==> src/rtl/ccm_in_buffer.sv <==
// Input staging FIFO ahead of the CCM counter stage: absorbs bursts under
// backpressure and zero-pads every message to a whole number of AES blocks.
module ccm_in_buffer #(
   parameter int WIDTH       = 8,
   parameter int DEPTH       = 32,
   parameter int BLOCK_BYTES = 16
) (
   input  logic             clk,
   input  logic             reset,
   input  logic [WIDTH-1:0] input_data,
   input  logic             input_en,
   input  logic             input_last,
   output logic             in_ready,
   output logic             in_overflow,
   input  logic             out_ready,
   output logic [WIDTH-1:0] out_data,
   output logic             out_en,
   output logic             out_last
);

   // state     | meaning
   // ST_STREAM | popping FIFO entries and forwarding them
   // ST_PAD    | emitting zero bytes until the current block is complete
   typedef enum logic {ST_STREAM, ST_PAD} state_t;

   localparam int AW = $clog2(DEPTH);
   localparam int PW = $clog2(BLOCK_BYTES);
   localparam int CW = AW + 1;
   localparam logic [CW-1:0] FULL     = CW'(DEPTH);
   localparam logic [PW-1:0] LAST_POS = PW'(BLOCK_BYTES - 1);

   logic [WIDTH:0]   r_mem [DEPTH];
   logic [AW-1:0]    r_wr_ptr;
   logic [AW-1:0]    r_rd_ptr;
   logic [CW-1:0]    r_count;
   logic [PW-1:0]    r_pos;
   state_t           r_state;
   logic [WIDTH-1:0] r_out_data;
   logic             r_out_en;
   logic             r_out_last;
   logic             r_overflow;

   logic             w_in_ready;
   logic             w_push;
   logic             w_emit;
   logic             w_pop;
   logic [WIDTH:0]   w_head;
   logic [PW-1:0]    w_pos_next;
   logic             w_block_end;

   assign w_in_ready  = (r_count != FULL);
   assign w_push      = input_en && w_in_ready;
   assign w_emit      = out_ready && ((r_state == ST_PAD) || (r_count != '0));
   assign w_pop       = w_emit && (r_state == ST_STREAM);
   assign w_head      = r_mem[r_rd_ptr];
   assign w_block_end = (r_pos == LAST_POS);
   assign w_pos_next  = w_block_end ? '0 : r_pos + PW'(1);

   assign in_ready    = w_in_ready;
   assign in_overflow = r_overflow;
   assign out_data    = r_out_data;
   assign out_en      = r_out_en;
   assign out_last    = r_out_last;

   // Storage carries no reset; validity is tracked entirely by r_count.
   always_ff @(posedge clk) begin
      if (w_push) begin
         r_mem[r_wr_ptr] <= {input_last, input_data};
      end
   end

   always_ff @(posedge clk or negedge reset) begin
      if (!reset) begin
         r_wr_ptr   <= '0;
         r_rd_ptr   <= '0;
         r_count    <= '0;
         r_overflow <= 1'b0;
      end else begin
         if (w_push) begin
            r_wr_ptr <= r_wr_ptr + AW'(1);
         end
         if (w_pop) begin
            r_rd_ptr <= r_rd_ptr + AW'(1);
         end
         case ({w_push, w_pop})
            2'b10:   r_count <= r_count + CW'(1);
            2'b01:   r_count <= r_count - CW'(1);
            default: r_count <= r_count;
         endcase
         if (input_en && !w_in_ready) begin
            r_overflow <= 1'b1;
         end
      end
   end

   always_ff @(posedge clk or negedge reset) begin
      if (!reset) begin
         r_state    <= ST_STREAM;
         r_pos      <= '0;
         r_out_data <= '0;
         r_out_en   <= 1'b0;
         r_out_last <= 1'b0;
      end else begin
         r_out_en   <= w_emit;
         r_out_last <= 1'b0;
         case (r_state)
            ST_STREAM: begin
               if (w_emit) begin
                  r_out_data <= w_head[WIDTH-1:0];
                  r_pos      <= w_pos_next;
                  if (w_head[WIDTH]) begin
                     if (w_block_end) begin
                        r_out_last <= 1'b1;
                     end else begin
                        r_state <= ST_PAD;
                     end
                  end
               end
            end
            ST_PAD: begin
               if (w_emit) begin
                  r_out_data <= '0;
                  r_pos      <= w_pos_next;
                  if (w_block_end) begin
                     r_out_last <= 1'b1;
                     r_state    <= ST_STREAM;
                  end
               end
            end
            default: r_state <= ST_STREAM;
         endcase
      end
   end

endmodule

==> config.mk <==
export PLATFORM = ihp-sg13g2
export DESIGN_NAME = ccm_in_buffer
export DESIGN_NICKNAME = d
export VERILOG_FILES = /design/src/rtl/ccm_in_buffer.sv
export SDC_FILE = /design/constraint.sdc
export NUM_CORES = 1
export LEC_CHECK = 0
export BUFFER_PORTS_ARGS = -buffer_cell sg13g2_buf_1
export CAP_MARGIN = 20
export CORE_ASPECT_RATIO = 0.8
export CORE_MARGIN = 24
export CORE_UTILIZATION = 50
export DETAILED_ROUTE_END_ITERATION = 10
export GPL_TIMING_DRIVEN = 0
export PLACE_DENSITY_LB_ADDON = 0.12
export SYNTH_ARGS = -nofsm -noshare
export SYNTH_HDL_FRONTEND = slang
export SYNTH_SLANG_ARGS = --single-unit
==> constraint.sdc <==
create_clock -name clk -period 1.6 [get_ports clk]
set_clock_uncertainty 0.05 [all_clocks]
set_input_delay 0.48 -clock clk [delete_from_list [all_inputs] [get_ports clk]]
set_output_delay 0.48 -clock clk [all_outputs]
set_load 0.02 [all_outputs]
Yosys cells after proc, flatten, opt, wreduce, memory -nomap -nowiden
Memory sizes are Yosys's and may differ from the RTL's.
Index checks and enable logic that the tools add are counted.
{"block": "classes", "n_addsub": 5, "n_eq_ne": 6, "n_mux": 18, "bitwise": 1, "reduce_logical": 9}
{"operator": "$mux W8", "count": 2}
{"operator": "$pmux W8 S2", "count": 1}
{"operator": "$pmux W6 S2", "count": 1}
{"operator": "$add A5 B1 Y5 const B", "count": 2}
{"operator": "$mux W1", "count": 10}
{"operator": "$mux W4", "count": 2}
{"operator": "$add A6 B1 Y6 const B", "count": 1}
{"operator": "$ne A6 B6 Y1 const B", "count": 1}
{"operator": "$reduce_bool A6 Y1", "count": 1}
{"operator": "$sub A6 B1 Y6 const B", "count": 1}
{"operator": "$add A4 B1 Y4 const B", "count": 1}
{"operator": "$eq A4 B4 Y1 const B", "count": 1}
{"operator": "$logic_and A1 B1 Y1", "count": 4}
{"operator": "$pmux W1 S2", "count": 2}
{"operator": "$eq A2 B1 Y1 const B", "count": 1}
{"operator": "$eq A2 B2 Y1 const B", "count": 1}
{"operator": "$ne A2 B1 Y1 const B", "count": 1}
{"operator": "$ne A2 B2 Y1 const B", "count": 1}
{"operator": "$reduce_and A2 Y1", "count": 1}
{"operator": "$reduce_bool A2 Y1", "count": 1}
{"operator": "$logic_not A1 Y1", "count": 1}
{"operator": "$logic_or A1 B1 Y1", "count": 1}
{"operator": "$not A1 Y1", "count": 1}
{"block": "word_totals", "regBits": 32, "ramBits": 288, "inputBits": 13, "word_cells": 49, "mem_count": 1}
{"name": "r_mem", "words": 32, "word_bits": 9, "read_ports": 1, "rd_clocked_by_memory_dff": 0, "wr": 1, "line_no": "32", "text": "logic [WIDTH:0] r_mem [DEPTH];"}

Longest topological paths before layout
Gate-level depths: netlist of run 1.
{"block": "logic_depth", "ltp_word": 6, "ltp_mapped": 9, "mapped_depth_nobuf": 6}

Worst setup path after synthesis of run 1
OpenSTA, ideal clock, no wires.
{"block": "synth_timing", "kind": "input to register", "startpoint": "input port input_en", "endpoint": "memory r_mem[24][4] in the netlist's numbering", "t_arrival_ns": 1.355, "path_slack_ns": 0.073, "path_stages": 6, "cell_sequence": "buf_4 -> nor2b_1 -> nand4_1 -> nor3_1 -> buf_2 -> mux2_1"}
{"block": "synth_via", "elab_chain_cells": 3}
{"element": "start: declaration", "line_no": "11", "text": "input logic input_en,"}
{"element": "$logic_and A1 B1 Y1", "line_no": "52", "text": "assign w_push = input_en && w_in_ready;"}
{"element": "$mux W1", "line_no": "67", "text": "if (w_push) begin"}
{"element": "$mux W1 (not written as such)", "line_no": "68", "text": "r_mem[r_wr_ptr] <= {input_last, input_data};"}
{"element": "end: declaration", "line_no": "32"}
Every way passes these cells.

Final worst setup path of run 1
{"block": "layout_timing", "startpoint": "register r_rd_ptr[0]", "endpoint": "register r_out_data[0] (netlist: out_data[0])"}
{"block": "layout_via", "elab_chain_cells": 3}
{"element": "start: declaration", "line_no": "34", "text": "logic [AW-1:0] r_rd_ptr;"}
{"element": "start signal: assignment", "line_no": "83", "text": "r_rd_ptr <= r_rd_ptr + AW'(1);"}
{"element": "$mem_v2 Z32 W9"}
{"element": "$mux W8", "line_no": "108", "text": "if (w_emit) begin"}
{"element": "$pmux W8 S2", "line_no": "106", "text": "case (r_state)"}
{"element": "end signal: assignment", "line_no": "109", "text": "r_out_data <= w_head[WIDTH-1:0];"}
{"element": "end: declaration", "line_no": "38", "text": "logic [WIDTH-1:0] r_out_data;"}
Every way passes these cells. The select of a mux whose other input is x is not followed.
A chain may end at the register's enable or synchronous reset.

==> results.md, run 1 <==
- Metal3 wire len: 27.2 mm
- Type of origin of the critical path: flip-flop
- Max Slew Vio Count: 0
- Largest net degree at the start of global routing: 9
- Highest Signal Layer: Metal5
- Critical path arrival: 1690 ps
- DR vias: 9577
- Final Setup Violations: 0
- CTS tree: done
- Pwr dens: 972 nW/µm²
- Share of layout cells above drive strength 1: 0.134
- Max Root-Sink Buffers: 3
- Peak VDD IR: 0.0110 V
- Die Area: 79900 µm²
- First-pass GRT wire length: 83.7 mm
- Synth warnings: 1
- Main synth FF type: dfrbpq_1
- FF/Latch Area: 15700 µm²
- Most frequent cells in the layout: dfrbpq_1, mux2_1, tiehi
- Max-fanout violation count: 0
- CTS clk-pin slew, worst paths: 30 ps
- Critical path fanouts, max: 8
- Seq/Total Area, Yosys: 0.571
- Maximum clock rate: 0.644 GHz
- Buffers on Ports: 14
- TritonRoute pass-1 iters: 4
- Pint: 25.0 mW
- Post-Route Utilization: 0.624
- Synth top area cells: dfrbpq_1, mux2_1, mux4_1
- Number of vias per cell: 6.12
- Layout Area Growth over Synthesis: 21.4%
- Synth area leader: dfrbpq_1
- Syn Std Cell Area: 27500 µm²
- Worst Hold Class: reg -> reg
- Worst skew pair latency: 310 ps
- Metal4 WL post-DR: 1.25 mm
- WP data required: 1740 ps
- Multi-input gate area: 10500 µm²
- Drt drc: 0
- Initial antenna violation count: 0
- Antenna Violating Nets Remaining: 0
- Hpwl dp: 44.3 mm
- Nets: 1579
- Final min period: 1550 ps
- Nature of the critical path endpoint: flip-flop
- Syn Area/Cell: 25.0 µm²
- DR WL/cell: 37.0 µm
- Detailed-route wire length: 57.9 mm
- Post-synth cell types: 38
- Setup TNS: 0 ps
- Outcome: complete, no violations
- Routability Congestion: 0.452
- Mapped Cells: 1100
- Gate power share: 0.291
- Synth Register Bits: 320
- Seq pwr share: 0.514
- Die width: 310 µm
- WS Path Type: reg -> reg
- Core Area: 53400 µm²
- Leading cell type in the layout, fill and taps excluded: dfrbpq_1
- Initial core utilization: 0.514
- Synth top area share: 0.571
- Final hold viol count: 0
- Switch Pwr: 7.43 mW
- Clock network fraction of total power: 0.195
- Worst Hold Slack: 231 ps
- Root buffer cell: buf_8
- Wire length on Metal2: 29.4 mm
- DIE HEIGHT: 258 µm
- # Taps: 0
- Number of global-route vias before repair: 10196
- P_leak: 1500 nW
- IO Pins: 25
- Rows: 54
- Iter 0 DRT Violations: 506
- Ant. Diodes: 0
- Hold Buf Count CTS: 0
- TritonCTS buffer count: 49
- Fill count: 2510
- Total track usage: 0.0938
- Final Cycle Share: 0.971
- Sw frac: 0.229
- Grt ovf: 0
- Actual slew at the worst max-slew pin: 412 ps
- CTS H-tree depth: 3
- Tot Pwr: 32.4 mW
- Max cap viols: 0
- CTS Sinks: 320
- Slew headroom: 0.836
-- stage by stage --
step | instance area, µm² | cells | worst slack (ps)
2_1_floorplan | 29500 | 1387 | 72.5
3_3_place_gp | 29600 | 1401 | -206
3_5_place_dp | 30400 | 1499 | -1020
4_1_cts | 33000 | 1554 | -5.73
5_1_grt | 33300 | 1564 | -32.5
6_report | 33300 | 1564 | 46.9
-- worst paths after layout --
check,slack [ps],endpoint,cells after the start,start
max,50,out_data[0]$_DFFE_PN0P_,9,r_rd_ptr[0]$_DFFE_PN0P_
min,230,r_pos[3]$_DFFE_PN0P_,1,r_pos[3]$_DFFE_PN0P_
max reg2reg,50,out_data[0]$_DFFE_PN0P_,9,r_rd_ptr[0]$_DFFE_PN0P_
min reg2reg,230,r_pos[3]$_DFFE_PN0P_,1,r_pos[3]$_DFFE_PN0P_
max in group asynchronous,480,r_wr_ptr[0]$_DFFE_PN0P_,4,reset
min in group asynchronous,510,out_data[1]$_DFFE_PN0P_,2,reset
-- cell usage after synthesis, types with 2 or more instances --
cell	number
or2_1	5
nor2_1	33
mux2_1	301
buf_1	49
nand2_1	44
o21ai_1	26
nand2b_1	21
buf_4	19
and2_1	11
nor4_1	5
a22oi_1	18
nand3_1	18
nor3_1	17
nor3_2	3
mux4_1	59
a21o_1	5
nand4_1	7
xor2_1	4
nand3b_1	2
dfrbpq_1	320
or3_1	4
nor2b_1	14
a21oi_1	15
buf_2	35
nor2_2	4
inv_1	21
buf_8	9
xnor2_1	15
a221oi_1	7
-- critical path, cell delays in order, from the launching register on --
cell and delay (ps):
dfrbpq_1 170, buf_4 100, buf_8 100, buf_8 100, nor2b_1 330, a221oi_1 190, nor3_1 130, nor4_1 100
a221oi_1 110, inv_1 40
-- power by group through the flow --
| stage | logic, mW | registers (mW) | clock network, mW |
|---|---|---|---|
| finish | 9.43 | 16.6 | 6.32 |
| global route | 10.0 | 16.9 | 6.61 |
| CTS | 9.15 | 16.6 | 6.34 |
| detailed placement | 8.58 | 16.7 | 0 |
| global placement | 8.13 | 16.6 | 0 |
| floorplan | 6.36 | 16.3 | 0 |
-- area by class of cell --
| class | count | area share |
|---|---|---|
| tie | 288 | 0.0627 |
| multi-input combinational | 644 | 0.315 |
| clock buffer | 49 | 0.0608 |
| timing repair buffer | 131 | 0.0500 |
| inverter | 22 | 0.00365 |
| buffer | 110 | 0.0375 |
| sequential | 320 | 0.471 |
-- state kept, by name, summed over array words and instances, names as in the netlist --
signal       cells
r_pos            4
in_overflow      1
out_last         1
r_mem          288
out_en           1
r_count          6
r_state          1
r_rd_ptr         5
r_wr_ptr         5
out_data         8
-- what timing repair did --
action | 4_1_cts | 5_1_grt
pin swaps | 9 | 13
setup buffers | 8 | 11
endpoints found under the setup margin | 277 | 113
gates resized for setup | 136 | 34
endpoints found under the hold margin | 0 | 0
-- logic make-up after synthesis --
kind of cell    after synthesis  synth area share
compound gates               71            0.0267
xor+xnor                     19            0.0100
buf+inv                     135            0.0484
flops                       320             0.571
mux                         360             0.281
other cells                   1          0.000264
simple gates                194            0.0628
-- routing by layer --
layer | track usage | vias up
Metal2 | 0.219 | 4501
Metal4 | 0.00124 | 2
Metal5 | 0 | -
Metal1 | - | 4907
Metal3 | 0.161 | 167
(Power assumes the default switching activity.)
==> run 2, diff against run 1 <==
==> config.mk (replaced) <==
export PLATFORM = ihp-sg13g2
export DESIGN_NAME = ccm_in_buffer
export DESIGN_NICKNAME = d
export VERILOG_FILES = /design/src/rtl/ccm_in_buffer.sv
export SDC_FILE = /design/constraint.sdc
export NUM_CORES = 1
export LEC_CHECK = 0
export BUFFER_PORTS_ARGS = -buffer_cell sg13g2_buf_2
export CAP_MARGIN = 20
export CORE_ASPECT_RATIO = 0.8
export CORE_MARGIN = 24
export CORE_UTILIZATION = 50
export DETAILED_ROUTE_END_ITERATION = 10
export GPL_TIMING_DRIVEN = 0
export PLACE_DENSITY = 0.71
export SYNTH_ARGS = -nofsm -noshare
export SYNTH_HDL_FRONTEND = slang
export SYNTH_SLANG_ARGS = --single-unit
==> constraint.sdc (replaced) <==
create_clock -name clk -period 1.4 [get_ports clk]
set_clock_uncertainty 0.05 [all_clocks]
set_input_delay 0.42 -clock clk [delete_from_list [all_inputs] [get_ports clk]]
set_output_delay 0.42 -clock clk [all_outputs]
set_load 0.02 [all_outputs]
==> run 2 against run 1 <==
The flow now finishes with violations (setup timing). Clock-buffer cell count did not move. Final area grew 6.3%. Clock power increased by 15%. Routed wire length up 3.2%. Sequential power up 15%. Combinational power increased by 34%. Largest power group unchanged. Highest routed layer unchanged.
==> results.md, run 2 (same netlist as run 1, synthesis figures left out) <==
- Outcome: finished with violations
- Failing checks: setup timing
- Critical path fanouts, max: 8 (unchanged)
- Worst setup path end: r_mem[25][6]$_DFFE_PP_
- Final Cycle Share: 1.04 (+0.0669)
- Grt Metal3 use: 0.158 (-0.00267)
- Final min period: 1450 ps (-100 ps)
- Final hold viol count: 0 (unchanged)
- Largest net degree at the start of global routing: 9 (unchanged)
- Buffers on Ports: 14 (unchanged)
- P_leak: 1450 nW (-3.3%)
- Number of global-route vias before repair: 10308 (+1.1%)
- Rows: 54 (unchanged)
- Number of vias per cell: 6.20 (+1.3%)
- Multi-input gate area: 10600 µm² (+1.4%)
- Seq pwr share: 0.490 (-0.024)
- IO Pins: 25 (unchanged)
- Total track usage: 0.0956 (+0.00181)
- Hold Buf Count CTS: 0 (unchanged)
- Max Root-Sink Buffers: 3 (unchanged)
- Gate power share: 0.324 (+0.033)
- Nets: 1625 (+2.9%)
- Worst Hold Class: reg -> reg
- Type of origin of the critical path: flip-flop
- Antenna Violating Nets Remaining: 0 (unchanged)
- Metal3 wire len: 26.7 mm (-2.0%)
- Clock network fraction of total power: 0.186 (-0.009)
- Actual slew at the worst max-slew pin: 305 ps (-107 ps)
- Setup TNS: -527 ps (-527 ps)
- Tot Pwr: 39.0 mW (+20%)
- Ant. Diodes: 0 (unchanged)
- Worst R2R Path Depth: 10 (+1)
- Metal2 Use GR: 0.229 (+0.00986)
- CTS clk-pin slew, worst paths: 30 ps (about the same)
- Slew headroom: 0.878 (+0.0427)
- Metal4 WL post-DR: 2.10 mm (+68%)
- Worst flop-to-flop path startpoint: r_count[0]$_DFFE_PN0P_
- PnR worst setup slack: -52.7 ps (-99.6 ps)
- Final Setup Violations: 28 (+28)
- Pwr dens: 1100 nW/µm² (+13%)
- WP data required: 1530 ps (-210 ps)
- Hpwl dp: 44.2 mm (-0.24%)
- Critical path startpoint: r_count[0]$_DFFE_PN0P_
- Sw frac: 0.232 (+0.00281)
- CTS Sinks: 320 (unchanged)
- Layout Area Growth over Synthesis: 29.1%
- Crit-path cells: nor4_2, nand3_1, buf_8, buf_1, nand4_1, buf_4, buf_1, nor2_2, buf_8, mux2_1
- Unrepaired setup endpoints after global routing: yes
- Leading cell type in the layout, fill and taps excluded: dfrbpq_1
- Post-Route Utilization: 0.664 (+0.0394)
- First-pass GRT wire length: 85.8 mm (+2.5%)
- CP peak stage delay: 190 ps (-140 ps)
- Peak VDD IR: 0.0115 V (+4.4%)
- Non-Filler Instances: 1610 (+2.9%)
- TritonCTS buffer count: 49 (unchanged)
- Flop2flop setup slack: -50 ps (-100 ps)
- Die width: 310 µm (unchanged)
- Most frequent cells in the layout: dfrbpq_1, mux2_1, tiehi
- WS Path Type: reg -> reg
- TritonRoute pass-1 iters: 5 (+1)
- DR WL/cell: 37.1 µm (+0.22%)
- Die Area: 79900 µm² (unchanged)
- Initial antenna violation count: 0 (unchanged)
- Fill count: 2252 (-10%)
- Iter 0 DRT Violations: 558 (+10%)
- Top reg by flops: r_mem
- Routability Congestion: 0.466 (+3.1%)
- Wire length on Metal2: 30.8 mm (+4.8%)
- CTS H-tree depth: 3 (unchanged)
- Core Area: 53400 µm² (unchanged)
- Worst Hold Slack: 232 ps (+1.35 ps)
- CTS tree: done
- GR Util Metal4: 0.00307 (+0.00183)
- Max-fanout violation count: 0 (unchanged)
- Pint: 29.9 mW (+20%)
- Number of flip-flops in the largest register: 288 (unchanged)
- Max cap viols: 0 (unchanged)
- DIE HEIGHT: 258 µm (unchanged)
- Global route hottest layer: Metal2
- Max stage delay cell, worst path: dfrbpq_2
- Detailed-route wire length: 59.7 mm (+3.2%)
- Placed cells: 1498 (-0.067%)
- Critical path arrival: 1590 ps (-100 ps)
- Maximum clock rate: 0.688 GHz (+6.9%)
- Nature of the critical path endpoint: flip-flop
- # Taps: 0 (unchanged)
- Share of layout cells above drive strength 1: 0.171 (+0.0372)
- Drt drc: 0 (unchanged)
- Worst skew pair latency: 310 ps (about the same)
- Switch Pwr: 9.06 mW (+22%)
- RR Endpoint: r_mem[25][6]$_DFFE_PP_
- Root buffer cell: buf_8
- DR vias: 9987 (+4.3%)
- Initial core utilization: 0.514 (unchanged)
- Max Slew Vio Count: 0 (unchanged)
- Grt ovf: 0 (unchanged)
- FF/Latch Area: 15700 µm² (about the same)
## run 2: cell count changes in the layout (fill, tap and decap cells not counted), sizes merged
cell	delta
buf	+46
## run 2: repair_timing
item / CTS / global route
resized for setup: 227 / 115
endpoints found under the setup margin: 308 / 266
setup buffers: 38 / 52
pin swaps: 27 / 38
## run 2: cell type report
cell class,count,share of cell area
buffer,90,0.0389
clock buffer,49,0.0572
inverter,22,0.00348
multi-input combinational,644,0.300
sequential,320,0.443
tie,288,0.0590
timing repair buffer,197,0.0983
## run 2: metal layers
metal,vias up,share of wire
Metal1,4993,-
Metal2,4698,0.52
Metal5,-,0.0025
Metal3,278,0.45
Metal4,18,0.035
## run 2: through the flow
stage               setup slack [ps]  cell area [µm²]
floorplan                       5.85            29600
global placement                -382            29700
detailed placement             -1240            30400
CTS                            -44.3            34000
global route                    -173            35400
finish                         -52.7            35400
## run 2: how the worst min path moves through the flow
stage	start	end	slack [ps]	cells past startpoint
4_1_cts	r_pos[3]$_DFFE_PN0P_	r_pos[3]$_DFFE_PN0P_	240	1
3_5_place_dp	in_overflow$_DFFE_PN0P_	in_overflow$_DFFE_PN0P_	230	1
2_1_floorplan	r_pos[1]$_DFFE_PN0P_	r_pos[1]$_DFFE_PN0P_	210	1
3_3_place_gp	r_pos[1]$_DFFE_PN0P_	r_pos[1]$_DFFE_PN0P_	220	1
5_1_grt	input_en	r_wr_ptr[1]$_DFFE_PN0P_	240	3
6_report	r_pos[3]$_DFFE_PN0P_	r_pos[3]$_DFFE_PN0P_	230	1
## run 2: critical path, delay by kind of cell (launching register included)
kind | cells | cell delay [ps]
buffers and inverters | 5 | 500
and+or+nand+nor | 4 | 420
DFF | 1 | 190
muxes | 1 | 150
## run 2: power groups by stage
| stage | Combinational (mW) | Clock [mW] | Sequential (mW) |
|---|---|---|---|
| after CTS | 11.6 | 7.25 | 19.1 |
| final | 12.6 | 7.25 | 19.1 |
| after detailed placement | 9.89 | 0 | 19.1 |
| after global placement | 9.30 | 0 | 19.0 |
| after global routing | 13.3 | 7.57 | 19.4 |
| after floorplan | 7.27 | 0 | 18.6 |
==> run 3, diff against run 2 <==
--- a/config.mk
+++ b/config.mk
@@ -12,7 +12,7 @@
 export CORE_UTILIZATION = 50
 export DETAILED_ROUTE_END_ITERATION = 10
 export GPL_TIMING_DRIVEN = 0
-export PLACE_DENSITY = 0.71
+export PLACE_DENSITY = 0.69
 export SYNTH_ARGS = -nofsm -noshare
 export SYNTH_HDL_FRONTEND = slang
 export SYNTH_SLANG_ARGS = --single-unit
==> constraint.sdc (replaced) <==
create_clock -name clk -period 1.85 [get_ports clk]
set_clock_uncertainty 0.05 [all_clocks]
set_input_delay 0.555 -clock clk [delete_from_list [all_inputs] [get_ports clk]]
set_output_delay 0.555 -clock clk [all_outputs]
set_load 0.02 [all_outputs]
==> run 3 against run 2 <==
Combinational power fell by 39%. The run now ends clean. Largest cell class unchanged. Sequential power fell by 25%. Global-route usage fell by 0.26 points. Final cell count fell by 3.6%. Critical path type unchanged. Non-clock buffer count fell by 58. Sequential share of layout area rose by 3.6 points. Critical path depth fell by 1. Flip-flop and latch count did not move. Critical endpoint is now out_data[4]$_DFFE_PN0P_. Highest routed layer is now Metal4.
==> results.md, run 3 (same netlist as run 1, synthesis figures left out) <==
- Nets: 1567 (-3.6%)
- Routability Congestion: 0.453 (-2.8%)
- DIE HEIGHT: 258 µm (unchanged)
- Actual slew at the worst max-slew pin: 357 ps (+52.3 ps)
- Unrepaired setup endpoints after global routing: no
- Root buffer cell: buf_8
- Clock network fraction of total power: 0.199 (+0.013)
- # Taps: 0 (unchanged)
- Maximum clock rate: 0.568 GHz (-18%)
- P_leak: 1530 nW (+5.5%)
- Die Area: 79900 µm² (unchanged)
- Drt drc: 0 (unchanged)
- Iter 0 DRT Violations: 410 (-27%)
- Peak VDD IR: 0.00960 V (-17%)
- CTS H-tree depth: 3 (unchanged)
- Gate power share: 0.279 (-0.045)
- DR vias: 9463 (-5.2%)
- Ant. Diodes: 0 (unchanged)
- CTS tree: done
- Type of origin of the critical path: flip-flop
- TritonRoute pass-1 iters: 4 (-1)
- Critical path arrival: 1900 ps (+310 ps)
- Largest net degree at the start of global routing: 9 (unchanged)
- Die width: 310 µm (unchanged)
- Critical path fanouts, max: 8 (unchanged)
- Fill count: 2509 (+11%)
- Final Cycle Share: 0.952 (-0.0856)
- Total track usage: 0.0930 (-0.00257)
- Flop2flop setup slack: 90 ps (+140 ps)
- Max Slew Vio Count: 0 (unchanged)
- Worst Hold Slack: 230 ps (-2.03 ps)
- Seq pwr share: 0.523 (+0.033)
- Final hold viol count: 0 (unchanged)
- Share of layout cells above drive strength 1: 0.130 (-0.0419)
- Buffers on Ports: 14 (unchanged)
- CTS Sinks: 320 (unchanged)
- Switch Pwr: 6.36 mW (-30%)
- Detailed-route wire length: 56.9 mm (-4.7%)
- Core Area: 53400 µm² (unchanged)
- Most frequent cells in the layout: dfrbpq_1, mux2_1, tiehi
- First-pass GRT wire length: 83.2 mm (-3.0%)
- Number of flip-flops in the largest register: 288 (unchanged)
- Nature of the critical path endpoint: flip-flop
- Final min period: 1760 ps (+309 ps)
- Sw frac: 0.231 (-0.00168)
- DR WL/cell: 36.7 µm (-1.1%)
- Tot Pwr: 27.6 mW (-29%)
- Number of vias per cell: 6.10 (-1.7%)
- Grt ovf: 0 (unchanged)
- Initial core utilization: 0.514 (unchanged)
- Max cap viols: 0 (unchanged)
- WS Path Type: reg -> reg
- Max-fanout violation count: 0 (unchanged)
- Hpwl dp: 44.2 mm (about the same)
- Rows: 54 (unchanged)
- Multi-input gate area: 10500 µm² (-1.7%)
- Initial antenna violation count: 0 (unchanged)
- Outcome: complete, no violations
- Top reg by flops: r_mem
- Pwr dens: 842 nW/µm² (-23%)
- Final Setup Violations: 0 (-100%)
- Slew headroom: 0.858 (-0.0209)
- Antenna Violating Nets Remaining: 0 (unchanged)
- WP data required: 1990 ps (+460 ps)
- TritonCTS buffer count: 49 (unchanged)
- Worst skew pair latency: 310 ps (about the same)
- CTS clk-pin slew, worst paths: 30 ps (about the same)
- Layout Area Growth over Synthesis: 19.2%
- Leading cell type in the layout, fill and taps excluded: dfrbpq_1
- IO Pins: 25 (unchanged)
- Max Root-Sink Buffers: 3 (unchanged)
- Number of global-route vias before repair: 10150 (-1.5%)
- FF/Latch Area: 15700 µm² (about the same)
- Pint: 21.2 mW (-29%)
- Worst Hold Class: reg -> reg
run 3: changes by cell type in the layout (fill, tap and decap cells not counted), sizes merged:
cell | before | now
buf | 336 | 278
run 3: area by class of cell:
| cell class | instances | share of cell area |
|---|---|---|
| Sequential cell | 320 | 0.479 |
| Multi-Input combinational cell | 644 | 0.320 |
| Tie cell | 288 | 0.0639 |
| Clock buffer | 49 | 0.0619 |
| Buffer | 112 | 0.0370 |
| Timing Repair Buffer | 117 | 0.0348 |
| Inverter | 22 | 0.00371 |
run 3: layer usage:
layer / global-route usage / wire length, µm / up-vias
Metal5: 0 / 0 / -
Metal4: 0.000916 / 1270 / 0
Metal3: 0.159 / 26700 / 151
Metal2: 0.218 / 29000 / 4440
Metal1: - / - / 4872
run 3: repair_timing:
action | 4_1_cts | 5_1_grt
resized for setup | 54 | 32
setup buffers | 2 | 3
setup endpoints to repair | 178 | 176
hold buffers | 0 | 0
endpoints found under the hold margin | 0 | 0
pin swaps | 1 | 3
run 3: through the flow:
stage / TNS (ps) / cells / utilization / setup slack (ps) / cell area (µm²)
final: 0 / 1552 / 0.613 / 88.6 / 32700
after global routing: 0 / 1552 / 0.613 / 0.688 / 32700
after CTS: 0 / 1550 / 0.610 / 0.956 / 32600
after detailed placement: -21550 / 1499 / 0.569 / -748 / 30400
after global placement: -31.2 / 1401 / 0.556 / -12.9 / 29700
after floorplan: 0 / 1387 / - / 248 / 29500
run 3: path summary, 6_finish.rpt:
path                                      endpoint  cells after the start                    start
max                        out_data[4]$_DFFE_PN0P_                      9  r_rd_ptr[2]$_DFFE_PN0P_
min                        in_overflow$_DFFE_PN0P_                      1  in_overflow$_DFFE_PN0P_
max reg2reg                out_data[4]$_DFFE_PN0P_                      9  r_rd_ptr[2]$_DFFE_PN0P_
min reg2reg                in_overflow$_DFFE_PN0P_                      1  in_overflow$_DFFE_PN0P_
max in group asynchronous   r_count[0]$_DFFE_PN0P_                      5                    reset
min in group asynchronous  r_rd_ptr[2]$_DFFE_PN0P_                      2                    reset
run 3: power by group through the flow:
stage	Sequential (mW)	Clock [mW]	Combinational, mW
after floorplan	14.1	0	5.50
after global placement	14.4	0	7.00
after detailed placement	14.5	0	7.43
after CTS	14.4	5.49	7.56
after global routing	14.6	5.73	8.23
final	14.4	5.48	7.68
run 3: critical path, stage by stage, from the launching register on:
cell,delay (ps)
dfrbpq_1,170
buf_2,100
buf_2,100
buf_2,200
buf_2,190
buf_4,170
mux4_1,160
mux2_1,150
o21ai_1,230
o21ai_1,90
